Note: the PDK is modified. The flow below ran on ASAP7 with modified .lib files, in which the cells' delays, pin capacitances and power were randomly rescaled. The results are therefore not those of the original ASAP7. The other PDK files (.lef, .gds, wire RC) are unchanged.

--- config.mk ---
export PLATFORM = asap7
export DESIGN_NAME = uart_rx_queue
export DESIGN_NICKNAME = d
export VERILOG_FILES = /design/src/rtl/uart_pkg.sv /design/src/rtl/uart_sync_fifo.sv /design/src/rtl/uart_rx_queue.sv
export SDC_FILE = /design/constraint.sdc
export NUM_CORES = 1
export LEC_CHECK = 0
export BC_NLDM_LIB_FILES = /design/modified/asap7sc7p5t_AO_RVT_FF_nldm_211120.lib /design/modified/asap7sc7p5t_INVBUF_RVT_FF_nldm_220122.lib /design/modified/asap7sc7p5t_OA_RVT_FF_nldm_211120.lib /design/modified/asap7sc7p5t_SIMPLE_RVT_FF_nldm_211120.lib /design/modified/asap7sc7p5t_SEQ_RVT_FF_nldm_220123.lib
export BUFFER_PORTS_ARGS = -buffer_cell BUFx2_ASAP7_75t_R
export CAP_MARGIN = 20
export CORE_AREA = 1 1 23.1 23.3
export CORNER = BC
export CTS_CLUSTER_DIAMETER = 15
export DETAILED_ROUTE_END_ITERATION = 16
export DIE_AREA = 0 0 24.1 24.3
export GPL_ROUTABILITY_DRIVEN = 0
export PLACE_DENSITY = 0.69
export SLEW_MARGIN = 20
export SYNTH_ARGS = -nofsm -noshare
export SYNTH_HDL_FRONTEND = slang
export SYNTH_SLANG_ARGS = --single-unit
--- constraint.sdc ---
# times in ps, capacitances in fF
create_clock -name uart_clk -period 233 [get_ports uart_clk]
set_clock_uncertainty 10 [all_clocks]
set_input_delay 34.95 -clock uart_clk [delete_from_list [all_inputs] [get_ports uart_clk]]
set_output_delay 34.95 -clock uart_clk [all_outputs]
set_load 1 [all_outputs]
--- src/rtl/uart_pkg.sv ---
// Shared UART constants: framer states, default bit period and 8N1 frame levels.
// Used by both the receive and transmit queues.
package uart_pkg;

  localparam int unsigned DefaultClksPerBit = 16;
  localparam int unsigned DataBits          = 8;

  localparam logic IdleLevel     = 1'b1;
  localparam logic StartBitLevel = 1'b0;
  localparam logic StopBitLevel  = 1'b1;

  typedef enum logic [2:0] {
    StIdle,
    StStart,
    StData,
    StStop,
    StWaitIdle
  } uart_state_e;

endpackage

--- src/rtl/uart_sync_fifo.sv ---
// Parameterised first-word-fall-through FIFO with occupancy count.
// Push while full is accepted only when a pop happens on the same edge.
module uart_sync_fifo #(
  parameter int unsigned Width     = 8,
  parameter int unsigned AddrWidth = 5
) (
  input  logic                 clk_i,
  input  logic                 rst_ni,
  input  logic                 push_i,
  input  logic [Width-1:0]     data_i,
  input  logic                 pop_i,
  output logic [Width-1:0]     data_o,
  output logic [AddrWidth:0]   count_o,
  output logic                 full_o,
  output logic                 empty_o
);

  localparam logic [AddrWidth:0] Depth = {1'b1, {AddrWidth{1'b0}}};

  logic [Width-1:0]     mem_q [2**AddrWidth];
  logic [AddrWidth-1:0] wr_ptr_q, wr_ptr_d;
  logic [AddrWidth-1:0] rd_ptr_q, rd_ptr_d;
  logic [AddrWidth:0]   count_q, count_d;
  logic                 push_eff, pop_eff;

  assign empty_o  = (count_q == '0);
  assign full_o   = (count_q == Depth);
  assign pop_eff  = pop_i && !empty_o;
  assign push_eff = push_i && (!full_o || pop_eff);

  always_comb begin
    wr_ptr_d = wr_ptr_q;
    rd_ptr_d = rd_ptr_q;
    count_d  = count_q;
    if (push_eff) wr_ptr_d = wr_ptr_q + 1'b1;
    if (pop_eff)  rd_ptr_d = rd_ptr_q + 1'b1;
    unique case ({push_eff, pop_eff})
      2'b10:   count_d = count_q + 1'b1;
      2'b01:   count_d = count_q - 1'b1;
      default: count_d = count_q;
    endcase
  end

  always_ff @(posedge clk_i) begin
    if (!rst_ni) begin
      wr_ptr_q <= '0;
      rd_ptr_q <= '0;
      count_q  <= '0;
    end else begin
      wr_ptr_q <= wr_ptr_d;
      rd_ptr_q <= rd_ptr_d;
      count_q  <= count_d;
    end
  end

  // Storage needs no reset: occupancy alone decides what is valid.
  always_ff @(posedge clk_i) begin
    if (push_eff) mem_q[wr_ptr_q] <= data_i;
  end

  assign data_o  = empty_o ? '0 : mem_q[rd_ptr_q];
  assign count_o = count_q;

endmodule

--- src/rtl/uart_rx_queue.sv ---
// UART 8N1 receiver: COM port select, synchronizer, mid-bit sampling framer,
// and a FWFT byte queue toward the USB IN side with sticky overflow.
module uart_rx_queue
  import uart_pkg::*;
#(
  parameter int unsigned CLKS_PER_BIT = DefaultClksPerBit,
  parameter int unsigned FIFO_AW      = 5
) (
  input  logic               uart_clk,
  input  logic               uart_rst_n,
  input  logic               uart_rx_com1,
  input  logic               uart_rx_com2,
  input  logic               com_sel,
  input  logic               rx_rd,
  input  logic               ovf_clr,
  output logic [7:0]         rx_data,
  output logic               rx_empty,
  output logic               rx_full,
  output logic [FIFO_AW:0]   rx_count,
  output logic               rx_busy,
  output logic               rx_frame_err,
  output logic               rx_overflow
);

  localparam int unsigned CntW = $clog2(CLKS_PER_BIT);
  localparam logic [CntW-1:0] HalfLast = CntW'(CLKS_PER_BIT / 2 - 1);
  localparam logic [CntW-1:0] FullLast = CntW'(CLKS_PER_BIT - 1);

  logic        sync1_q, sync2_q, line;
  uart_state_e state_q, state_d;
  logic [CntW-1:0] cnt_q, cnt_d;
  logic [2:0]  idx_q, idx_d;
  logic [7:0]  shift_q, shift_d;
  logic        busy_q, busy_d;
  logic        frame_err_q, frame_err_d;
  logic        ovf_q, ovf_d;
  logic        push;

  assign line = sync2_q;

  always_comb begin
    state_d     = state_q;
    cnt_d       = cnt_q;
    idx_d       = idx_q;
    shift_d     = shift_q;
    frame_err_d = 1'b0;
    push        = 1'b0;
    unique case (state_q)
      StIdle: begin
        if (line == StartBitLevel) begin
          state_d = StStart;
          cnt_d   = '0;
        end
      end
      StStart: begin
        if (cnt_q == HalfLast) begin
          cnt_d   = '0;
          idx_d   = '0;
          // A start bit that is gone by mid-bit was a glitch.
          state_d = (line == StartBitLevel) ? StData : StIdle;
        end else begin
          cnt_d = cnt_q + 1'b1;
        end
      end
      StData: begin
        if (cnt_q == FullLast) begin
          cnt_d          = '0;
          shift_d[idx_q] = line;
          if (idx_q == 3'(DataBits - 1)) state_d = StStop;
          else                           idx_d   = idx_q + 1'b1;
        end else begin
          cnt_d = cnt_q + 1'b1;
        end
      end
      StStop: begin
        if (cnt_q == FullLast) begin
          cnt_d = '0;
          if (line == StopBitLevel) begin
            push    = 1'b1;
            state_d = StIdle;
          end else begin
            frame_err_d = 1'b1;
            state_d     = StWaitIdle;
          end
        end else begin
          cnt_d = cnt_q + 1'b1;
        end
      end
      StWaitIdle: begin
        if (line == IdleLevel) state_d = StIdle;
      end
      default: state_d = StIdle;
    endcase
  end

  assign busy_d = (state_d != StIdle);

  // Setting wins over clearing when a drop and ovf_clr coincide.
  always_comb begin
    ovf_d = ovf_q;
    if (push && rx_full && !rx_rd) ovf_d = 1'b1;
    else if (ovf_clr)              ovf_d = 1'b0;
  end

  always_ff @(posedge uart_clk) begin
    if (!uart_rst_n) begin
      sync1_q     <= IdleLevel;
      sync2_q     <= IdleLevel;
      state_q     <= StIdle;
      cnt_q       <= '0;
      idx_q       <= '0;
      shift_q     <= '0;
      busy_q      <= 1'b0;
      frame_err_q <= 1'b0;
      ovf_q       <= 1'b0;
    end else begin
      sync1_q     <= com_sel ? uart_rx_com2 : uart_rx_com1;
      sync2_q     <= sync1_q;
      state_q     <= state_d;
      cnt_q       <= cnt_d;
      idx_q       <= idx_d;
      shift_q     <= shift_d;
      busy_q      <= busy_d;
      frame_err_q <= frame_err_d;
      ovf_q       <= ovf_d;
    end
  end

  uart_sync_fifo #(
    .Width     (8),
    .AddrWidth (FIFO_AW)
  ) u_fifo (
    .clk_i   (uart_clk),
    .rst_ni  (uart_rst_n),
    .push_i  (push),
    .data_i  (shift_q),
    .pop_i   (rx_rd),
    .data_o  (rx_data),
    .count_o (rx_count),
    .full_o  (rx_full),
    .empty_o (rx_empty)
  );

  assign rx_busy      = busy_q;
  assign rx_frame_err = frame_err_q;
  assign rx_overflow  = ovf_q;

endmodule

--- asap7_excerpts/config.mk ---
# Some lines of asap7/config.mk
# A value set with ?= is a default, which the design's own settings replace.
export DONT_USE_CELLS          = *x1p*_ASAP7* *xp*_ASAP7*
export DONT_USE_CELLS          += SDF* ICG*
export MIN_ROUTING_LAYER       ?= M2
export MIN_CLK_ROUTING_LAYER   ?= M4
export MAX_ROUTING_LAYER       ?= M7
--- asap7_excerpts/tech.lef ---
# Some lines of asap7/lef/asap7_tech_1x_201209.lef
LAYER M1
  TYPE ROUTING ;
  DIRECTION VERTICAL ;
  PITCH 0.036 ;
  WIDTH 0.018 ;
END M1
LAYER M2
  TYPE ROUTING ;
  DIRECTION HORIZONTAL ;
  WIDTH 0.018 ;
  PITCH 0.045 0.036 ;
END M2
LAYER M3
  TYPE ROUTING ;
  DIRECTION VERTICAL ;
  PITCH 0.036 ;
  WIDTH 0.018 ;
END M3
LAYER M4
  TYPE ROUTING ;
  DIRECTION HORIZONTAL ;
  PITCH 0.048 ;
  WIDTH 0.024 ;
END M4
LAYER M5
  TYPE ROUTING ;
  DIRECTION VERTICAL ;
  PITCH 0.048 ;
  WIDTH 0.024 ;
END M5
LAYER M6
  TYPE ROUTING ;
  DIRECTION HORIZONTAL ;
  PITCH 0.064 ;
  WIDTH 0.032 ;
END M6
LAYER M7
  TYPE ROUTING ;
  DIRECTION VERTICAL ;
  PITCH 0.064 ;
  WIDTH 0.032 ;
  TYPE ROUTING ;
  DIRECTION VERTICAL ;
END M7
# Some lines of asap7/lef/asap7sc7p5t_28_R_1x_220121a.lef
SITE asap7sc7p5t
  CLASS CORE ;
  SIZE 0.054 BY 0.270 ;
END asap7sc7p5t
--- asap7_excerpts/setRC.tcl ---
# Some lines of asap7/setRC.tcl
# Resistance in kohm and capacitance in fF, per um of wire. Final timing uses extracted values instead.
set_layer_rc -layer M2 -resistance 4.62311E-02 -capacitance 1.84542E-01
set_layer_rc -layer M3 -resistance 3.63251E-02 -capacitance 1.53955E-01
set_layer_rc -layer M4 -resistance 2.03083E-02 -capacitance 1.89434E-01
set_layer_rc -layer M5 -resistance 1.93005E-02 -capacitance 1.71593E-01
set_layer_rc -layer M6 -resistance 1.18619E-02 -capacitance 1.76146E-01
set_layer_rc -layer M7 -resistance 1.25311E-02 -capacitance 1.47030E-01
set_wire_rc -signal -resistance 3.23151E-02 -capacitance 1.73323E-01
set_wire_rc -clock -resistance 5.13971E-02 -capacitance 1.44549E-01
--- asap7_excerpts/modified/cells.lib ---
/* modified .lib: these are not the original PDK's values */
/* Excerpt of the modified library that the flow read. Cells: for some kinds of gate, the type with
   the most total area after synthesis (run 1). It also covers part of the worst setup path after
   synthesis (run 1). Some of that path's arcs have their delay table, with only the index points
   near the path's slews and loads. Where several tables fit an arc's edges, the slowest sets its
   delay; tables that set no delay on this path are left out. The other tables are samples, cut to
   their first index points. All files have the units and conditions of the first. Other cells,
   attributes and tables are omitted. */
/* /design/modified/asap7sc7p5t_AO_RVT_FF_nldm_211120.lib (modified) */
library (asap7sc7p5t_AO_RVT_FF_nldm_211120) {
  delay_model : table_lookup;
  capacitive_load_unit (1,ff);
  leakage_power_unit : "1pW";
  time_unit : "1ps";
  voltage_unit : "1V";
  nom_voltage : 0.77;
  lu_table_template (delay_template_7x7_x1) {
    variable_1 : input_net_transition;
    variable_2 : total_output_net_capacitance;
  }
  cell (AO21x1_ASAP7_75t_R) {
    area : 0.08748;
    leakage_power () {
      value : 75.4539;
    }
    pin (Y) {
      direction : output;
      function : "(A1 * A2) + (B)";
      max_capacitance : 46.08;
      timing () {
        related_pin : "A1";
        timing_sense : positive_unate;
        timing_type : combinational;
        cell_rise (delay_template_7x7_x1) {
          index_1 ("5, 10, 20");
          index_2 ("0.72, 1.44");
          values ( \
            "6.52192, 7.72507", \
            "6.9863, 8.19142", \
            "7.75517, 8.98233" \
          );
        }
      }
    }
    pin (A1) {
      direction : input;
      capacitance : 0.688209;
    }
    pin (A2) {
      direction : input;
      capacitance : 0.703932;
    }
    pin (B) {
      direction : input;
      capacitance : 0.704254;
    }
  }
}
/* /design/modified/asap7sc7p5t_INVBUF_RVT_FF_nldm_220122.lib (modified) */
library (asap7sc7p5t_INVBUF_RVT_FF_nldm_211120) {
  lu_table_template (delay_template_7x7_x1) {
    variable_1 : input_net_transition;
    variable_2 : total_output_net_capacitance;
  }
  cell (BUFx2_ASAP7_75t_R) {
    area : 0.0729;
    leakage_power () {
      value : 104.374;
    }
    pin (Y) {
      direction : output;
      function : "A";
      max_capacitance : 92.16;
    }
    pin (A) {
      direction : input;
      capacitance : 0.634746;
    }
  }
  cell (BUFx3_ASAP7_75t_R) {
    area : 0.08748;
    pin (Y) {
      direction : output;
      function : "A";
      max_capacitance : 92.16;
      timing () {
        related_pin : "A";
        timing_sense : positive_unate;
        timing_type : combinational;
        cell_fall (delay_template_7x7_x1) {
          index_1 ("5, 10, 20, 40");
          index_2 ("5.76, 11.52, 23.04");
          values ( \
            "12.2116, 15.7619, 22.4782", \
            "13.4017, 16.9534, 23.6799", \
            "15.685, 19.2462, 25.9673", \
            "19.2612, 22.8924, 29.6454" \
          );
        }
      }
    }
    pin (A) {
      direction : input;
      capacitance : 0.762864;
    }
  }
  cell (INVx1_ASAP7_75t_R) {
    area : 0.04374;
    leakage_power () {
      value : 39.1394;
    }
    pin (Y) {
      direction : output;
      function : "!A";
      max_capacitance : 46.08;
      timing () {
        related_pin : "A";
        timing_sense : negative_unate;
        timing_type : combinational;
        cell_rise (delay_template_7x7_x1) {
          index_1 ("5, 10");
          index_2 ("0.72, 1.44, 2.88");
          values ( \
            "3.60364, 4.97388, 7.65702", \
            "4.62915, 6.14069, 8.81174" \
          );
        }
      }
    }
    pin (A) {
      direction : input;
      capacitance : 0.581159;
    }
  }
}
/* /design/modified/asap7sc7p5t_OA_RVT_FF_nldm_211120.lib (modified) */
library (asap7sc7p5t_OA_RVT_FF_nldm_211120) {
  lu_table_template (delay_template_7x7_x1) {
    variable_1 : input_net_transition;
    variable_2 : total_output_net_capacitance;
  }
  power_lut_template (power_template_7x7_x1) {
    variable_1 : input_transition_time;
    variable_2 : total_output_net_capacitance;
  }
  cell (OA21x2_ASAP7_75t_R) {
    area : 0.10206;
    leakage_power () {
      value : 73.4037;
    }
    pin (Y) {
      direction : output;
      function : "(A1 * B) + (A2 * B)";
      max_capacitance : 92.16;
      timing () {
        related_pin : "B";
        timing_sense : positive_unate;
        timing_type : combinational;
        when : "(A1 * !A2)";
        cell_rise (delay_template_7x7_x1) {
          index_1 ("5, 10, 20");
          index_2 ("1.44, 2.88");
          values ( \
            "14.5985, 16.8943", \
            "15.4248, 17.7192", \
            "17.0384, 19.3296" \
          );
        }
      }
      internal_power () {
        related_pin : "B";
        when : "(!A1 * A2)";
        rise_power (power_template_7x7_x1) {
          index_1 ("5, 10, 20");
          index_2 ("1.44, 2.88, 5.76");
          values ( \
            "0.2211, 0.231332, 0.242734", \
            "0.215092, 0.224645, 0.236653", \
            "0.210249, 0.217085, 0.221296" \
          );
        }
      }
    }
    pin (A1) {
      direction : input;
      capacitance : 0.550338;
    }
    pin (A2) {
      direction : input;
      capacitance : 0.577156;
    }
    pin (B) {
      direction : input;
      capacitance : 0.566326;
    }
  }
}
/* /design/modified/asap7sc7p5t_SIMPLE_RVT_FF_nldm_211120.lib (modified) */
library (asap7sc7p5t_SIMPLE_RVT_FF_nldm_250407) {
  lu_table_template (delay_template_7x7) {
    variable_1 : input_net_transition;
    variable_2 : total_output_net_capacitance;
  }
  power_lut_template (power_template_7x7) {
    variable_1 : input_transition_time;
    variable_2 : total_output_net_capacitance;
  }
  cell (AND3x1_ASAP7_75t_R) {
    area : 0.08748;
    cell_leakage_power : 43.2031;
    leakage_power () {
      value : 43.2031;
    }
    pin (Y) {
      direction : output;
      function : "(A * B * C)";
      max_capacitance : 46.08;
      timing () {
        related_pin : "C";
        timing_sense : positive_unate;
        timing_type : combinational;
        cell_fall (delay_template_7x7) {
          index_1 ("10, 20, 40");
          index_2 ("0.72, 1.44");
          values ( \
            "7.59957, 8.73115", \
            "9.26527, 10.4156", \
            "11.6053, 12.7972" \
          );
        }
      }
    }
    pin (A) {
      direction : input;
      capacitance : 0.555324;
    }
    pin (B) {
      direction : input;
      capacitance : 0.52058;
    }
    pin (C) {
      direction : input;
      capacitance : 0.548604;
    }
  }
  cell (FAx1_ASAP7_75t_R) {
    area : 0.20412;
    cell_leakage_power : 88.7123;
    leakage_power () {
      value : 88.7123;
    }
    pin (CON) {
      direction : output;
      function : "(!A * !B) + (!A * !CI) + (!B * !CI)";
      max_capacitance : 46.08;
      timing () {
        related_pin : "A";
        timing_sense : negative_unate;
        timing_type : combinational;
        cell_rise (delay_template_7x7) {
          index_1 ("5, 10, 20");
          index_2 ("0.72, 1.44, 2.88");
          values ( \
            "9.97273, 12.6565, 17.9649", \
            "10.9343, 13.627, 18.9512", \
            "12.6932, 15.3858, 20.7235" \
          );
        }
      }
    }
    pin (SN) {
      direction : output;
      function : "(A * B * !CI) + (A * !B * CI) + (!A * B * CI) + (!A * !B * !CI)";
      max_capacitance : 46.08;
    }
    pin (A) {
      direction : input;
      capacitance : 2.10458;
    }
    pin (B) {
      direction : input;
      capacitance : 2.30924;
    }
    pin (CI) {
      direction : input;
      capacitance : 1.70083;
    }
  }
  cell (NAND2x1_ASAP7_75t_R) {
    area : 0.08748;
    cell_leakage_power : 64.9903;
    leakage_power () {
      value : 64.9903;
    }
    pin (Y) {
      direction : output;
      function : "(!A) + (!B)";
      max_capacitance : 46.08;
      timing () {
        related_pin : "B";
        timing_sense : negative_unate;
        timing_type : combinational;
        cell_rise (delay_template_7x7) {
          index_1 ("10, 20, 40");
          index_2 ("0.72, 1.44, 2.88");
          values ( \
            "7.88191, 10.0156, 14.0291", \
            "10.1467, 12.9684, 17.4374", \
            "13.463, 17.1599, 23.0269" \
          );
        }
      }
      internal_power () {
        related_pin : "B";
        rise_power (power_template_7x7) {
          index_1 ("5, 10, 20");
          index_2 ("0.72, 1.44");
          values ( \
            "0.33928, 0.370942", \
            "0.309443, 0.336914", \
            "0.298895, 0.315329" \
          );
        }
      }
    }
    pin (A) {
      direction : input;
      capacitance : 0.917133;
    }
    pin (B) {
      direction : input;
      capacitance : 0.918467;
    }
  }
  cell (NOR2x1_ASAP7_75t_R) {
    area : 0.08748;
    cell_leakage_power : 48.6253;
    leakage_power () {
      value : 48.6253;
    }
    pin (Y) {
      direction : output;
      function : "(!A * !B)";
      max_capacitance : 46.08;
      timing () {
        related_pin : "A";
        timing_sense : negative_unate;
        timing_type : combinational;
        cell_rise (delay_template_7x7) {
          index_1 ("5, 10");
          index_2 ("0.72, 1.44, 2.88");
          values ( \
            "5.62883, 7.19599, 10.2612", \
            "6.63989, 8.25707, 11.3376" \
          );
        }
      }
    }
    pin (A) {
      direction : input;
      capacitance : 1.30733;
    }
    pin (B) {
      direction : input;
      capacitance : 1.32503;
    }
  }
  cell (OR3x1_ASAP7_75t_R) {
    area : 0.08748;
    cell_leakage_power : 44.4121;
    leakage_power () {
      value : 44.4121;
    }
    pin (Y) {
      direction : output;
      function : "(A) + (B) + (C)";
      max_capacitance : 46.08;
    }
    pin (A) {
      direction : input;
      capacitance : 0.614473;
    }
    pin (B) {
      direction : input;
      capacitance : 0.576396;
    }
    pin (C) {
      direction : input;
      capacitance : 0.607492;
    }
  }
  cell (OR5x1_ASAP7_75t_R) {
    area : 0.11664;
    pin (Y) {
      direction : output;
      function : "(A) + (B) + (C) + (D) + (E)";
      max_capacitance : 46.08;
      timing () {
        related_pin : "D";
        timing_sense : positive_unate;
        timing_type : combinational;
        cell_fall (delay_template_7x7) {
          index_1 ("5, 10, 20");
          index_2 ("0.72, 1.44");
          values ( \
            "17.0585, 18.8046", \
            "17.5718, 19.319", \
            "18.4812, 20.2282" \
          );
        }
      }
    }
    pin (A) {
      direction : input;
      capacitance : 0.5333;
    }
    pin (B) {
      direction : input;
      capacitance : 0.491129;
    }
    pin (C) {
      direction : input;
      capacitance : 0.489246;
    }
    pin (D) {
      direction : input;
      capacitance : 0.489627;
    }
    pin (E) {
      direction : input;
      capacitance : 0.52795;
    }
  }
  cell (XNOR2x2_ASAP7_75t_R) {
    area : 0.16038;
    cell_leakage_power : 109.599;
    leakage_power () {
      value : 109.599;
    }
    pin (Y) {
      direction : output;
      function : "(A * B) + (!A * !B)";
      max_capacitance : 92.16;
      timing () {
        related_pin : "A";
        timing_sense : non_unate;
        timing_type : combinational;
        cell_rise (delay_template_7x7) {
          index_1 ("5, 10, 20");
          index_2 ("1.44, 2.88");
          values ( \
            "11.1971, 12.4215", \
            "11.821, 13.0483", \
            "12.913, 14.1387" \
          );
        }
      }
    }
    pin (A) {
      direction : input;
      capacitance : 1.04977;
    }
    pin (B) {
      direction : input;
      capacitance : 0.98391;
    }
  }
}
/* /design/modified/asap7sc7p5t_SEQ_RVT_FF_nldm_220123.lib (modified) */
library (asap7sc7p5t_SEQ_RVT_FF_nldm_220123) {
  lu_table_template (delay_template_7x7) {
    variable_1 : input_net_transition;
    variable_2 : total_output_net_capacitance;
  }
  power_lut_template (passive_power_template_7x1) {
    variable_1 : input_transition_time;
  }
  cell (DFFHQNx1_ASAP7_75t_R) {
    area : 0.2916;
    leakage_power () {
      value : 143.163;
    }
    pin (QN) {
      direction : output;
      function : "IQN";
      max_capacitance : 46.08;
      timing () {
        related_pin : "CLK";
        timing_sense : non_unate;
        timing_type : rising_edge;
        cell_fall (delay_template_7x7) {
          index_1 ("5, 10");
          index_2 ("2.88, 5.76");
          values ( \
            "42.8125, 51.9383", \
            "44.3879, 53.5126" \
          );
        }
      }
    }
    pin (CLK) {
      direction : input;
      capacitance : 0.53245;
      internal_power () {
        when : "(!D * !QN)";
        fall_power (passive_power_template_7x1) {
          index_1 ("5, 10");
          values ( \
            "1.1898, 1.18019" \
          );
        }
      }
    }
    pin (D) {
      direction : input;
      capacitance : 0.633777;
    }
    ff (IQN,IQNN) {
      clocked_on : "CLK";
      next_state : "!D";
    }
  }
}
(results with the modified .lib)
======== Word-level counts from Yosys, hierarchy flattened ========
Memory sizes are Yosys's and may differ from the RTL's. A register that Yosys moved wholly into a read port is not among the register bits.
Cells that the tools add are included.
storage, ports and cells
  register bits after elaboration ......... 39
  memory bits (writable) .................. 256
  memories ................................ 1
memory list
  memory        depth  width  read ports  clocked after memory_dff  wr ports  RTL line              source
  u_fifo.mem_q  32     8      1           1                         1         uart_sync_fifo.sv:20  logic [Width-1:0] mem_q [2**AddrWidth];
operators by class
  add/sub/neg operators ................... 6
  $lt $le $gt $ge ......................... 2
  eq/ne operators ......................... 14
  mux-type cells .......................... 33
  reduce and logical (&&, ||, !) cells .... 21
operators by type and width
  operator                                                            count
  3-bit 2-to-1 mux                                                    10
  3-bit one-hot mux with 5 select lines                               1
  4-bit 2-to-1 mux                                                    3
  4-bit one-hot mux with 3 select lines                               1
  6-bit one-hot mux with 2 select lines                               1
  5-bit by 1-bit adder with 5-bit output, second input constant       2
  1-bit 2-to-1 mux                                                    10
  5-bit 2-to-1 mux                                                    2
  8-bit bitwise mux                                                   1
  8-bit 2-to-1 mux                                                    1
  2-bit != test, second input constant                                4
  6-bit by 1-bit adder with 6-bit output, second input constant       1
  3-bit by 2-bit == test with 1-bit output, second input constant     2
  3-bit == test, second input constant                                2
  6-bit == test, second input constant                                1
  6-bit logical NOT                                                   1
  3-bit one-hot mux with 2 select lines                               1
  2-bit nonzero test                                                  3
  3-bit nonzero test                                                  2
  6-bit by 1-bit subtractor with 6-bit output, second input constant  1
  1-bit logical AND                                                   5
  4-bit by 1-bit adder with 4-bit output, second input constant       1
  4-bit by 3-bit == test with 1-bit output, second input constant     1
  4-bit == test, second input constant                                1
  15 further kinds                                                    18

======== Longest topological paths before layout ========
Gate-level depths: netlist (run 1).
  depth in word-level cells ............... 7
  depth in mapped cells ................... 10
  depth with buffers taken out ............ 8

======== Modules after synthesis ========
From an unflattened synthesis (run 1), not the netlist that was laid out.
second synthesis, totals
  cells, all modules ...................... 1632
  area total of the unflattened synthesis .. 214.603 um^2
modules (own cells, without submodules)
  module          instances  cells an instance  area an instance (um^2)  seq. area each (um^2)
  uart_sync_fifo  1          1489               197.457                  80.773
  uart_rx_queue   1          143                17.146                   6.707

======== Worst setup path before layout (run 1) ========
OpenSTA, ideal clock, no wires.
  kind .................................... register to register
  start ................................... register u_fifo.count_q[3] (netlist: u_fifo.count_o[3])
  end ..................................... memory u_fifo.mem_q[24][5]
  data arrival time ....................... 166.8 ps
  data required time ...................... 207.6 ps
  slack ................................... 40.8 ps
  cell stages (with the launch flop) ...... 10
  path buffers ............................ 3
  clock period less this slack ............ 192.2 ps
  cells stage by stage .................... DFFHQNx1 > AND5x1 > AND3x1 > BUFx2 > OR2x2 > OR5x1 > BUFx3 > BUFx3 > NAND2x1 > OA21x2
on the way
  cells in the longest elaborated chain, start to end .. 7
  elaborated cells between the ends (all ways) .. 9
RTL lines
  element                                     RTL line              source
  start, declared                             uart_sync_fifo.sv:23  logic [AddrWidth:0] count_q, count_d;
  start signal, assigned                      uart_sync_fifo.sv:52  count_q <= count_d;
  6-bit logical NOT                           uart_sync_fifo.sv:26  assign empty_o = (count_q == '0);
  1-bit logical NOT                           uart_sync_fifo.sv:28  assign pop_eff = pop_i && !empty_o;
  1-bit logical AND                           uart_sync_fifo.sv:28
  1-bit logical OR (*)                        uart_sync_fifo.sv:29  assign push_eff = push_i && (!full_o || pop_eff);
  1-bit logical AND (*)                       uart_sync_fifo.sv:29
  1-bit 2-to-1 mux (*)                        uart_sync_fifo.sv:58  if (push_eff) mem_q[wr_ptr_q] <= data_i;
  1-bit 2-to-1 mux (not written as such) (*)  uart_sync_fifo.sv:58
  end, declared                               uart_sync_fifo.sv:20
Mark *: on every way between the ends. The rest lies on a longest branch, timed or not.

======== Use of the excerpt's cells after synthesis (run 1) ========
instances and area
  library cell                   count  area of all instances (um^2)
  DFFHQNx1                       300    87.480
  OA21x2                         259    26.434
  NAND2x1                        282    24.669
  OR3x1                          210    18.371
  BUFx2                          107    7.800
  INVx1                          172    7.523
  AND3x1                         44     3.849
  AO21x1                         24     2.100
  NOR2x1                         20     1.750
  XNOR2x2                        8      1.283
  BUFx3                          12     1.050
  OR5x1                          5      0.583
  FAx1                           1      0.204
  types not in the excerpt (17)  252    29.218
  all cells                      1696   212.314

======== Cell delays on the worst setup path before layout (run 1) ========
OpenSTA, ideal clock, no wires.
start of the path
  kind .................................... register to register
  clock arrival at the launching flip-flop .. 0.0 ps
arc by arc
  library cell  timing arc  edge in and out  input slew (ps)  load (fF)  arc delay (ps)
  DFFHQNx1      CLK -> QN   rise -> fall     0.0              4.37       46.0
  AND5x1        D -> Y      fall -> fall     32.7             4.42       19.5
  AND3x1        C -> Y      fall -> fall     14.3             0.63       8.2
  BUFx2         A -> Y      fall -> fall     3.4              5.74       14.0
  OR2x2         B -> Y      fall -> fall     12.7             4.62       12.9
  OR5x1         D -> Y      fall -> fall     8.7              0.76       17.5
  BUFx3         A -> Y      fall -> fall     6.4              6.27       12.9
  BUFx3         A -> Y      fall -> fall     10.0             6.45       13.8
  NAND2x1       B -> Y      fall -> rise     10.3             0.57       7.5
  OA21x2        B -> Y      rise -> rise     12.0             0.63       14.5
end of the path
  data arrival time ....................... 166.8 ps
  data required time ...................... 207.6 ps
  slack ................................... 40.8 ps

(results with the modified .lib)
==> results of run 1 <==
-- cell usage in the layout (no fill, tap or decap), types with 20 or more instances in the layout --
cell | netlist | final
AND3x1 | 44 | 44
AO21x1 | 24 | 24
BUFx2 | 107 | 33
BUFx3 | 12 | 41
DFFHQNx1 | 300 | 299
INVx1 | 172 | 174
NAND2x1 | 282 | 270
NOR2x1 | 20 | 20
OA211x2 | 140 | 140
OA21x2 | 259 | 259
OR2x2 | 22 | 22
OR3x1 | 210 | 210
-- area by class of cell --
class	count	area, um^2	share of cell area (%)
clock buffer	18	5.19	2.34
clock inverter	12	2.10	0.945
inverter	172	7.52	3.39
multi-input combinational	1077	105	47.2
sequential	300	87.5	39.4
tap	164	4.78	2.15
timing repair buffer	99	10.3	4.63
-- metrics by stage --
step	TNS (ps)	util (%)	hold WS, ps
after CTS	-259	45.1	2.92
after detailed placement	0	43.3	20.9
final	-286	45.6	3.98
after global placement	0	43.3	21.1
after floorplan	0	-	20.6
after global routing	-324	45.6	4.94
-- registers in the layout (all words and copies together) (netlist names), named ones only --
signal	cells
u_fifo.count_o	6
cnt_q	4
state_q	3
u_fifo.wr_ptr_q	5
idx_q	3
line	1
u_fifo.mem_q	256
sync1_q	1
rx_frame_err	1
rx_busy	1
u_fifo.rd_ptr_q	5
shift_q	8
rx_overflow	1
-- final timing paths --
path	slack, ps	end	from	cells after the start
worst min-delay path	4	line$_SDFF_PN1_	uart_rst_n	3
worst max-delay path	-38	rx_data[0]	flop	7
worst min register to register	21	line$_SDFF_PN1_	sync1_q$_SDFF_PN1_	1
worst max register to register	20	u_fifo.mem_q[6][3]$_DFFE_PP_	cnt_q[1]$_SDFFE_PN0P_	7
-- what timing repair did --
action | in CTS | in global routing
hold buffers | 11 | 0
hold endpoints to repair | 13 | 0
endpoints found under the setup margin | 8 | 8
cloned | 1 | 5
gates resized for setup | 13 | 28
setup buffers | 2 | 3
pin swaps | 0 | 8
-- worst max-delay path, delay by kind of cell, from the launching register on --
family	cells	cell delay [ps]
simple gates	4	39
flops	1	41
compound gates	1	45
buf+inv	2	24
-- power by group --
part           internal [mW]  switching [mW]
Combinational          0.560           0.489
Clock                  0.933           0.759
Sequential              3.25          0.0290
-- cells by family (layout without fill, tap and decap cells) --
kind of cell	count (synthesis)	after routing	share of synthesized area (%)
simple gates	628	628	26.2
flops	300	300	41.2
fa+ha+maj	1	1	0.0961
buf+inv	319	301	9.74
xor+xnor	9	9	0.680
compound gates	439	439	22.1
-- layer usage --
metal / global-route usage [%] / up-vias
M3: 17.2 / 761
M5: 1.12 / 0
M1: - / 5636
M7: 0 / -
M4: 2.10 / 44
M6: 0 / 0
M2: 22.1 / 8002
==> metrics.md, run 1 <==
| Metric | Value |
|---|---|
| Status | `finished, violations left` |
| Failing checks | `negative setup slack` |
| Residual DRC count | `0` |
| Fraction of final layout cells with drive strength greater than 1 | `35.0%` |
| Placed cell area | `211 um^2` |
| Initial Utilization | `43.5%` |
| YS warnings | `1` |
| Crit path DAT | `226 ps` |
| Tightest Hold Check Type | `in -> reg` |
| Rel. slew slack | `72.2%` |
| Post-Syn Instances | `about 1700` |
| Vias in the first global route | `12500` |
| Crit. End Element | `primary output` |
| CP max stage delay | `45 ps` |
| Wire length on M2 | `1.87 mm` |
| H-tree depth | `1` |
| Post-synth top area cell | `DFFHQNx1` |
| Clk pin slew, worst setup/hold paths | `11 ps` |
| Row count | `82` |
| First-pass GRT wire length | `around 6.7 mm` |
| Peak VDD IR | `19.9 mV` |
| Min Tclk post-route | `271 ps` |
| Filler cells | `2317` |
| CP cell instances | `BUFx6f, OA211x2, OR3x1, AND3x1, OR3x1, AND4x1, BUFx3` |
| Post-synth cell types | `30` |
| Drt total wl | `4.40 mm` |
| Final cell count without fillers | `1842` |
| DP Wirelength | `2.84 mm` |
| Worst setup SP type | `flop` |
| Insertion delay of the later-clocked pin in the worst-skew pair | `51 ps` |
| Via count | `14400` |
| Wire length on M3 | `2.06 mm` |
| Seq cells post-synth | `300` |
| Vias per cell | `just under 8` |
| Worst Tran Pin Value | `89.0 ps` |
| Tot Pwr | `roughly 6.0 mW` |
| Area Growth Syn to Fin | `4.68%` |
| Clock Tree Buf Depth | `3` |
| GRT Total Usage | `under 10%` |
| Layout Nets | `1675` |
| Critical Path RT | `188 ps` |
| Die Y | `24.3 um` |
| Final Instance Area | `222 um^2` |
| Top cell by count, worst path | `OR3x1` |
| Root Buffer | `BUFx8` |
| Drt first-iter violations | `about 490` |
| Post-synthesis async set-or-reset flop share | `0%` |
| Avg WL per Cell | `2.39 um` |
| Share of the synthesized area in the top cell type | `41.2%` |
| Unrepaired setup endpoints after global routing | `yes` |
| Die W | `24.1 um` |
| Cts bufs inserted | `17` |
| Max Clock Freq | `about 3700 MHz` |
| Most frequent cell after synthesis | `DFFHQNx1` |
| TritonCTS Sinks | `300` |
| Max-slew violation count | `0` |
| I/O Buffers | `25` |
| Max layer used | `M5` |
| Setup ws final | `-37.9 ps` |
| Ys flop type | `DFFHQNx1` |
| Seq/Total Area, Yosys | `41.2%` |
| Tcrit/Tclk final | `116%` |
| Detailed Routing Iterations Pass 1 | `4` |
| Worst slack, placed | `20.1 ps` |
| TritonCTS clock tree | `built` |
| IO Pins | `26` |
| M4 routed WL | `around 400 um` |
| Hold Violations, Final | `0` |
| # setup viols final | `8` |
| Synth area leaders | `DFFHQNx1, OA21x2, NAND2x1` |
| Placed cell count | `1791` |
| Synthesized Nets | `1704` |
| Mapped cell area | `212 um^2` |
| Leakage | `140 nW` |
| Die Area | `586 um^2` |
| WS Path Type | `reg -> out` |
| Leading cell types by count after synthesis | `DFFHQNx1, NAND2x1, OA21x2, OR3x1, INVx1` |
| Number of max-cap violations | `0` |
| Syn_area_per_cell | `about 0.13 um^2` |
| Crit Path Max Fanout | `64` |
| Pwr/cell area | `27100 mW/mm^2` |
| Crit-path slowest cell | `OA211x2` |
| Core Area | `approximately 490 um^2` |
| Largest net degree at the start of global routing | `65` |
| Diodes inserted | `0` |
| Gr ovfl total | `0` |
| Final ANT Viol Nets | `0` |
(Power assumes the default switching activity.)
==> run 2: changes to the inputs <==
--- a/config.mk
+++ b/config.mk
@@ -10,10 +10,10 @@
 export CAP_MARGIN = 20
 export CORE_AREA = 1 1 23.1 23.3
 export CORNER = BC
+export CTS_BUF_LIST = BUFx8_ASAP7_75t_R
 export CTS_CLUSTER_DIAMETER = 15
 export DETAILED_ROUTE_END_ITERATION = 16
 export DIE_AREA = 0 0 24.1 24.3
-export GPL_ROUTABILITY_DRIVEN = 0
 export PLACE_DENSITY = 0.69
 export SLEW_MARGIN = 20
 export SYNTH_ARGS = -nofsm -noshare
(results with the modified .lib)
==> metrics.md, run 2 (synthesis results as in run 1) <==
| Metric | Value |
|---|---|
| Die W | `24.1 um (unchanged)` |
| # setup viols final | `8 (unchanged)` |
| Max reg flops | `256 (unchanged)` |
| Setup TNS | `-283 ps (was -286 ps)` |
| Tcrit/Tclk final | `116% (about the same)` |
| Tot Pwr | `6.22 mW (was 6.02 mW)` |
| Top cell by count, worst path | `OR3x1 (unchanged)` |
| Core Util, Final | `45.8% (was 45.6%)` |
| TritonCTS Sinks | `300 (unchanged)` |
| Failing checks | `negative setup slack (unchanged)` |
| Clk pin slew, worst setup/hold paths | `9 ps (was 11 ps)` |
| Initial Utilization | `43.5% (unchanged)` |
| Wire length on M2 | `1.85 mm (was 1.87 mm)` |
| GRT Total Usage | `9.17% (was 8.73%)` |
| Root Buffer | `BUFx8 (unchanged)` |
| Tightest Hold Check Type | `in -> reg (unchanged)` |
| Vias in the first global route | `12900 (was 12500)` |
| Peak VDD IR | `14.3 mV (was 19.9 mV)` |
| Crit. End Element | `primary output (unchanged)` |
| CP max stage delay | `44 ps (was 45 ps)` |
| Biggest register | `u_fifo.mem_q (unchanged)` |
| Drt total wl | `4.52 mm (was 4.40 mm)` |
| Crit Path Max Fanout | `64 (unchanged)` |
| Gr ovfl total | `0 (unchanged)` |
| Largest net degree at the start of global routing | `65 (unchanged)` |
| Core Area | `488 um^2 (unchanged)` |
| Drt first-iter violations | `453 (was 487)` |
| Avg WL per Cell | `2.42 um (was 2.39 um)` |
| TritonCTS clock tree | `built (unchanged)` |
| Leakage | `143 nW (was 140 nW)` |
| Detailed Routing Iterations Pass 1 | `6 (was 4)` |
| Setup ws final | `-36.6 ps (was -37.9 ps)` |
| Number of max-cap violations | `0 (unchanged)` |
| DP Wirelength | `2.84 mm (unchanged)` |
| Most common cell after layout, fill and taps aside | `DFFHQNx1 (unchanged)` |
| Most frequent cells in the layout | `DFFHQNx1, NAND2x1, OA21x2 (unchanged)` |
| H-tree depth | `2 (was 1)` |
| Crit. path cell count | `7 (unchanged)` |
| Die Area | `586 um^2 (unchanged)` |
| Vias per cell | `7.89 (was 7.84)` |
| First-pass GRT wire length | `6.90 mm (was 6.66 mm)` |
| Worst path bufs/invs | `2 (unchanged)` |
| Diodes inserted | `0 (unchanged)` |
| IO Pins | `26 (unchanged)` |
| Hold Slack | `4.19 ps (was 3.98 ps)` |
| Hold Violations, Final | `0 (unchanged)` |
| Delay-heaviest family, CP | `compound AO/OA/AOI/OAI gates (unchanged)` |
| Die Y | `24.3 um (unchanged)` |
| Pwr/cell area | `27800 mW/mm^2 (was 27100 mW/mm^2)` |
| Crit-path slowest cell | `OA211x2 (unchanged)` |
| Crit path DAT | `225 ps (was 226 ps)` |
| Worst setup SP type | `flop (unchanged)` |
| Row count | `82 (unchanged)` |
| Min Tclk post-route | `270 ps (was 271 ps)` |
| Cts bufs inserted | `35 (was 17)` |
| Max Clock Freq | `3710 MHz (was 3690 MHz)` |
| Max layer used | `M5 (unchanged)` |
| Worst Tran Pin Value | `89.2 ps (was 89.0 ps)` |
| Rel. slew slack | `72.1% (was 72.2%)` |
| Clock Tree Buf Depth | `3 (unchanged)` |
| Via count | `14800 (was 14400)` |
| Status | `finished, violations left (unchanged)` |
| Residual DRC count | `0 (unchanged)` |
| R2R cell count | `7 (unchanged)` |
| M4 routed WL | `465 um (was 402 um)` |
| Layout Nets | `1696 (was 1675)` |
| Max-slew violation count | `0 (unchanged)` |
| Final ANT Viol Nets | `0 (unchanged)` |
| Area Growth Syn to Fin | `5.32% (was 4.68%)` |
| WS Path Type | `reg -> out (unchanged)` |
| Critical Path RT | `188 ps (about the same)` |
| Wire length on M3 | `2.11 mm (was 2.06 mm)` |
| Fraction of final layout cells with drive strength greater than 1 | `35.5% (was 35.0%)` |
| Insertion delay of the later-clocked pin in the worst-skew pair | `47 ps (was 51 ps)` |
| GP Congestion | `0.597` |
| Unrepaired setup endpoints after global routing | `yes (unchanged)` |
| CP cell instances | `BUFx10, OA211x2, OR3x1, AND3x1, OR3x1, AND4x1, BUFx3 (was BUFx6f, OA211x2, OR3x1, AND3x1, OR3x1, AND4x1, BUFx3)` |
| Worst hold stages | `5 (was 3)` |
| I/O Buffers | `25 (unchanged)` |
| Worst R2R Setup Slack | `21 ps (was 20 ps)` |
## run 2: changes by cell type in the layout (fill, tap and decap cells not counted), sizes merged
| cell | previous run | this run |
|---|---|---|
| BUF | 117 | 141 |
| CKINVDC | 4 | 0 |
| INV | 180 | 187 |
## run 2: tightest hold or removal path, cell delays in order
cell,delay (ps)
BUFx2,8
INVx1,3
OA211x2,15
BUFx2,9
INVx1,3
## run 2: timing repair
item                                   in CTS  in global routing
endpoints found under the hold margin       2                  1
pin swaps                                   3                  9
cloned                                     13                  0
setup buffers                               3                  1
setup endpoints to repair                   8                  8
hold buffers                                6                  1
gates resized for setup                    46                  7
## run 2: per-stage QoR
step,instances,cell area [um^2],worst slack (ps)
final,1869,224,-36.6
after global routing,1869,224,-35.6
after CTS,1867,223,-27.2
after detailed placement,1791,211,20.1
after global placement,1791,211,19.2
after floorplan,1696,212,40.8
## run 2: per-layer routing
metal  global-route usage (%)  vias to the layer above
M7                          0                        -
M6                          0                        0
M5                       1.70                        0
M4                       2.68                       82
M3                       17.8                      871
M2                       22.6                     8113
M1                          -                     5684
## run 2: final cells by class
class	count	area, um^2
sequential	300	87.5
inverter	172	7.54
timing repair buffer	102	11.3
clock buffer	39	6.82
fill	2342	264
tap	164	4.78
clock inverter	15	0.889
multi-input combinational	1077	105
## run 2: power breakdown
| group | switching (mW) | internal (mW) |
|---|---|---|
| combinational | 0.504 | 0.601 |
| sequential | 0.0280 | 3.27 |
| clock | 0.712 | 1.10 |
| total | 1.24 | 4.97 |
## run 2: final timing paths
check / start / endpoint
min reg2reg: sync1_q$_SDFF_PN1_ / line$_SDFF_PN1_
min: uart_rx_com1 / sync1_q$_SDFF_PN1_
max reg2reg: cnt_q[1]$_SDFFE_PN0P_ / u_fifo.mem_q[6][5]$_DFFE_PP_
max: flop / rx_data[0]
==> run 3: changes to the inputs <==
--- a/config.mk
+++ b/config.mk
@@ -8,13 +8,15 @@
 export BC_NLDM_LIB_FILES = /design/modified/asap7sc7p5t_AO_RVT_FF_nldm_211120.lib /design/modified/asap7sc7p5t_INVBUF_RVT_FF_nldm_220122.lib /design/modified/asap7sc7p5t_OA_RVT_FF_nldm_211120.lib /design/modified/asap7sc7p5t_SIMPLE_RVT_FF_nldm_211120.lib /design/modified/asap7sc7p5t_SEQ_RVT_FF_nldm_220123.lib
 export BUFFER_PORTS_ARGS = -buffer_cell BUFx2_ASAP7_75t_R
 export CAP_MARGIN = 20
-export CORE_AREA = 1 1 23.1 23.3
+export CELL_PAD_IN_SITES_DETAIL_PLACEMENT = 1
+export CELL_PAD_IN_SITES_GLOBAL_PLACEMENT = 2
+export CORE_AREA = 1 1 23.4 23.6
 export CORNER = BC
 export CTS_BUF_LIST = BUFx8_ASAP7_75t_R
-export CTS_CLUSTER_DIAMETER = 15
+export CTS_CLUSTER_DIAMETER = 30
 export DETAILED_ROUTE_END_ITERATION = 16
-export DIE_AREA = 0 0 24.1 24.3
-export PLACE_DENSITY = 0.69
+export DIE_AREA = 0 0 24.4 24.6
+export PLACE_DENSITY = 0.9
 export SLEW_MARGIN = 20
 export SYNTH_ARGS = -nofsm -noshare
 export SYNTH_HDL_FRONTEND = slang
(results with the modified .lib)
==> metrics.md, run 3 (synthesis results as in run 1) <==
| Metric | Value |
|---|---|
| First-pass GRT wire length | `7.40 mm (was 6.90 mm)` |
| Tcrit/Tclk final | `115% (was 116%)` |
| Die Area | `600 um^2 (was 586 um^2)` |
| Fraction of final layout cells with drive strength greater than 1 | `35.6% (was 35.5%)` |
| Cts bufs inserted | `35 (unchanged)` |
| Row count | `83 (was 82)` |
| Rel. slew slack | `66.3% (was 72.1%)` |
| Unrepaired setup endpoints after global routing | `yes (unchanged)` |
| Tot Pwr | `6.30 mW (was 6.22 mW)` |
| Final ANT Viol Nets | `0 (unchanged)` |
| FF-to-FF End | `u_fifo.mem_q[3][1]$_DFFE_PP_ (was u_fifo.mem_q[6][5]$_DFFE_PP_)` |
| Residual DRC count | `0 (unchanged)` |
| Peak VDD IR | `7.86 mV (was 14.3 mV)` |
| IO Pins | `26 (unchanged)` |
| CP cell instances | `BUFx6f, BUFx6f, BUFx12f, BUFx12f, BUFx12f, OA211x2, OR3x1, AND3x1, OR3x1, AND4x1, BUFx3 (was BUFx10, OA211x2, OR3x1, AND3x1, OR3x1, AND4x1, BUFx3)` |
| Gr ovfl total | `0 (unchanged)` |
| CP max stage delay | `49 ps (was 44 ps)` |
| Int Power | `5.04 mW (was 4.97 mW)` |
| Crit Reg-Reg Startpoint | `u_fifo.count_o[1]$_SDFFE_PN0P_ (was cnt_q[1]$_SDFFE_PN0P_)` |
| Leakage | `145 nW (was 143 nW)` |
| Comb pwr share | `17.9% (was 17.8%)` |
| Most frequent cells in the layout | `DFFHQNx1, NAND2x1, OA21x2 (unchanged)` |
| Drt first-iter violations | `369 (was 453)` |
| # setup viols final | `8 (unchanged)` |
| TritonCTS clock tree | `built (unchanged)` |
| Number of max-cap violations | `0 (unchanged)` |
| WS Path Type | `reg -> out (unchanged)` |
| R2R cell count | `6 (was 7)` |
| Diodes inserted | `0 (unchanged)` |
| Setup ws final | `-34.3 ps (was -36.6 ps)` |
| Clk pin slew, worst setup/hold paths | `9 ps (about the same)` |
| Sequential power share | `52.3% (was 53.1%)` |
| Pwr/cell area | `28000 mW/mm^2 (was 27800 mW/mm^2)` |
| Critical Path RT | `188 ps (about the same)` |
| Root Buffer | `BUFx8 (unchanged)` |
| Largest net degree at the start of global routing | `65 (unchanged)` |
| Top cell by count, worst path | `BUFx12f (was OR3x1)` |
| Crit path DAT | `222 ps (was 225 ps)` |
| Via count | `14900 (was 14800)` |
| Die Y | `24.6 um (was 24.3 um)` |
| Setup TNS | `-262 ps (was -283 ps)` |
| Die W | `24.4 um (was 24.1 um)` |
| Status | `finished, violations left (unchanged)` |
| H-tree depth | `2 (unchanged)` |
| Most common cell after layout, fill and taps aside | `DFFHQNx1 (unchanged)` |
| Sw Pwr | `1.26 mW (was 1.24 mW)` |
| Biggest register | `u_fifo.mem_q (unchanged)` |
| Crit. End Element | `primary output (unchanged)` |
| DP Wirelength | `3.07 mm (was 2.84 mm)` |
| M4 routed WL | `410 um (was 465 um)` |
| Max Clock Freq | `3740 MHz (was 3710 MHz)` |
| Vias per cell | `7.92 (was 7.89)` |
| Clock power frac | `29.8% (was 29.1%)` |
| TritonCTS Sinks | `300 (unchanged)` |
| Tightest Hold Check Type | `in -> reg (unchanged)` |
| Worst Tran Pin Value | `108 ps (was 89.2 ps)` |
| Layout Nets | `1698 (was 1696)` |
| GRT Total Usage | `9.62% (was 9.17%)` |
| Hold Violations, Final | `0 (unchanged)` |
| Wire length on M3 | `2.37 mm (was 2.11 mm)` |
| Min Tclk post-route | `267 ps (was 270 ps)` |
| WHS Endpoint | `cnt_q[0]$_SDFFE_PN0P_ (was sync1_q$_SDFF_PN1_)` |
| Worst setup SP type | `flop (unchanged)` |
| Vias in the first global route | `13700 (was 12900)` |
| Area Growth Syn to Fin | `5.80% (was 5.32%)` |
| Avg WL per Cell | `2.62 um (was 2.42 um)` |
| Crit Path Max Fanout | `8 (was 64)` |
| Failing checks | `negative setup slack (unchanged)` |
| Wire length on M2 | `2.05 mm (was 1.85 mm)` |
| Worst R2R Setup Slack | `13 ps (was 21 ps)` |
| Min-delay src | `uart_rst_n (was uart_rx_com1)` |
| Drt total wl | `4.91 mm (was 4.52 mm)` |
| Detailed Routing Iterations Pass 1 | `4 (was 6)` |
| Switching Share | `20.0% (about the same)` |
| Max-slew violation count | `0 (unchanged)` |
| Worst slack, placed | `16.9 ps (was 20.1 ps)` |
| Core Area | `501 um^2 (was 488 um^2)` |
| I/O Buffers | `25 (unchanged)` |
| Crit-path slowest cell | `DFFHQNx3 (was OA211x2)` |
| Worst hold stages | `2 (was 5)` |
| Initial Utilization | `42.4% (was 43.5%)` |
| GP Congestion | `0.563 (was 0.597)` |
| Max reg flops | `256 (unchanged)` |
| Insertion delay of the later-clocked pin in the worst-skew pair | `48 ps (was 47 ps)` |
| Clock Tree Buf Depth | `3 (unchanged)` |
## run 3: timing repair
item	4_1_cts	5_1_grt
resized for setup	21	25
hold buffers	6	0
setup buffers	4	6
pin swaps	1	16
cloned	3	4
endpoints found under the hold margin	2	0
setup endpoints to repair	8	8
## run 3: how the worst max path moves through the flow
stage                                         from                       endpoint  slack [ps]  cells past startpoint
floorplan           u_fifo.count_o[3]$_SDFFE_PN0P_  u_fifo.mem_q[24][5]$_DFFE_PP_          41                      9
global placement                              flop                     rx_data[7]          16                      8
detailed placement                            flop                     rx_data[1]          17                      8
CTS                                           flop                     rx_data[3]         -25                      9
global route                                  flop                     rx_data[6]         -40                     11
finish                                        flop                     rx_data[4]         -34                     11
## run 3: worst max-delay path: cells and delay by family (launching register included)
kind | cells | cell delay, ps
buffers and inverters | 6 | 64
flip-flops | 1 | 49
AND/OR/NAND/NOR | 4 | 39
AO/OA/AOI/OAI | 1 | 19
## run 3: cell type report
class | count | area [um^2]
Clock inverter | 17 | 0.846
Inverter | 172 | 7.52
Multi-Input combinational cell | 1077 | 105
Sequential cell | 300 | 87.5
Clock buffer | 41 | 7.17
Tap cell | 166 | 4.84
Timing Repair Buffer | 104 | 11.9
Fill cell | 3126 | 276
## run 3: metal layers
layer | track usage (%) | vias to the layer above | part of all wire, %
M1 | - | 5692 | -
M2 | 23.9 | 8433 | 42
M3 | 19.1 | 676 | 48
M4 | 2.29 | 66 | 8.3
M5 | 1.62 | 0 | 1.8
M6 | 0 | 0 | 0
M7 | 0 | - | 0
## run 3: per-stage QoR
step           std cells  util (%)  hold slack [ps]  cell area (um^2)
2_1_floorplan       1696         -             20.6               212
5_1_grt             1877      44.8             2.11               225
4_1_cts             1867      44.4           0.0723               222
3_3_place_gp        1796      42.3             20.9               212
3_5_place_dp        1796      42.3             21.6               212
6_report            1877      44.8             3.27               225
## run 3: power groups by stage
| stage | Combinational, mW | Sequential, mW | Clock (mW) |
|---|---|---|---|
| finish | 1.13 | 3.30 | 1.87 |
| global route | 1.17 | 3.29 | 1.95 |
| CTS | 1.06 | 3.30 | 1.88 |
| detailed placement | 0.975 | 3.38 | 0 |
| global placement | 0.968 | 3.38 | 0 |
| floorplan | 0.785 | 3.38 | 0 |
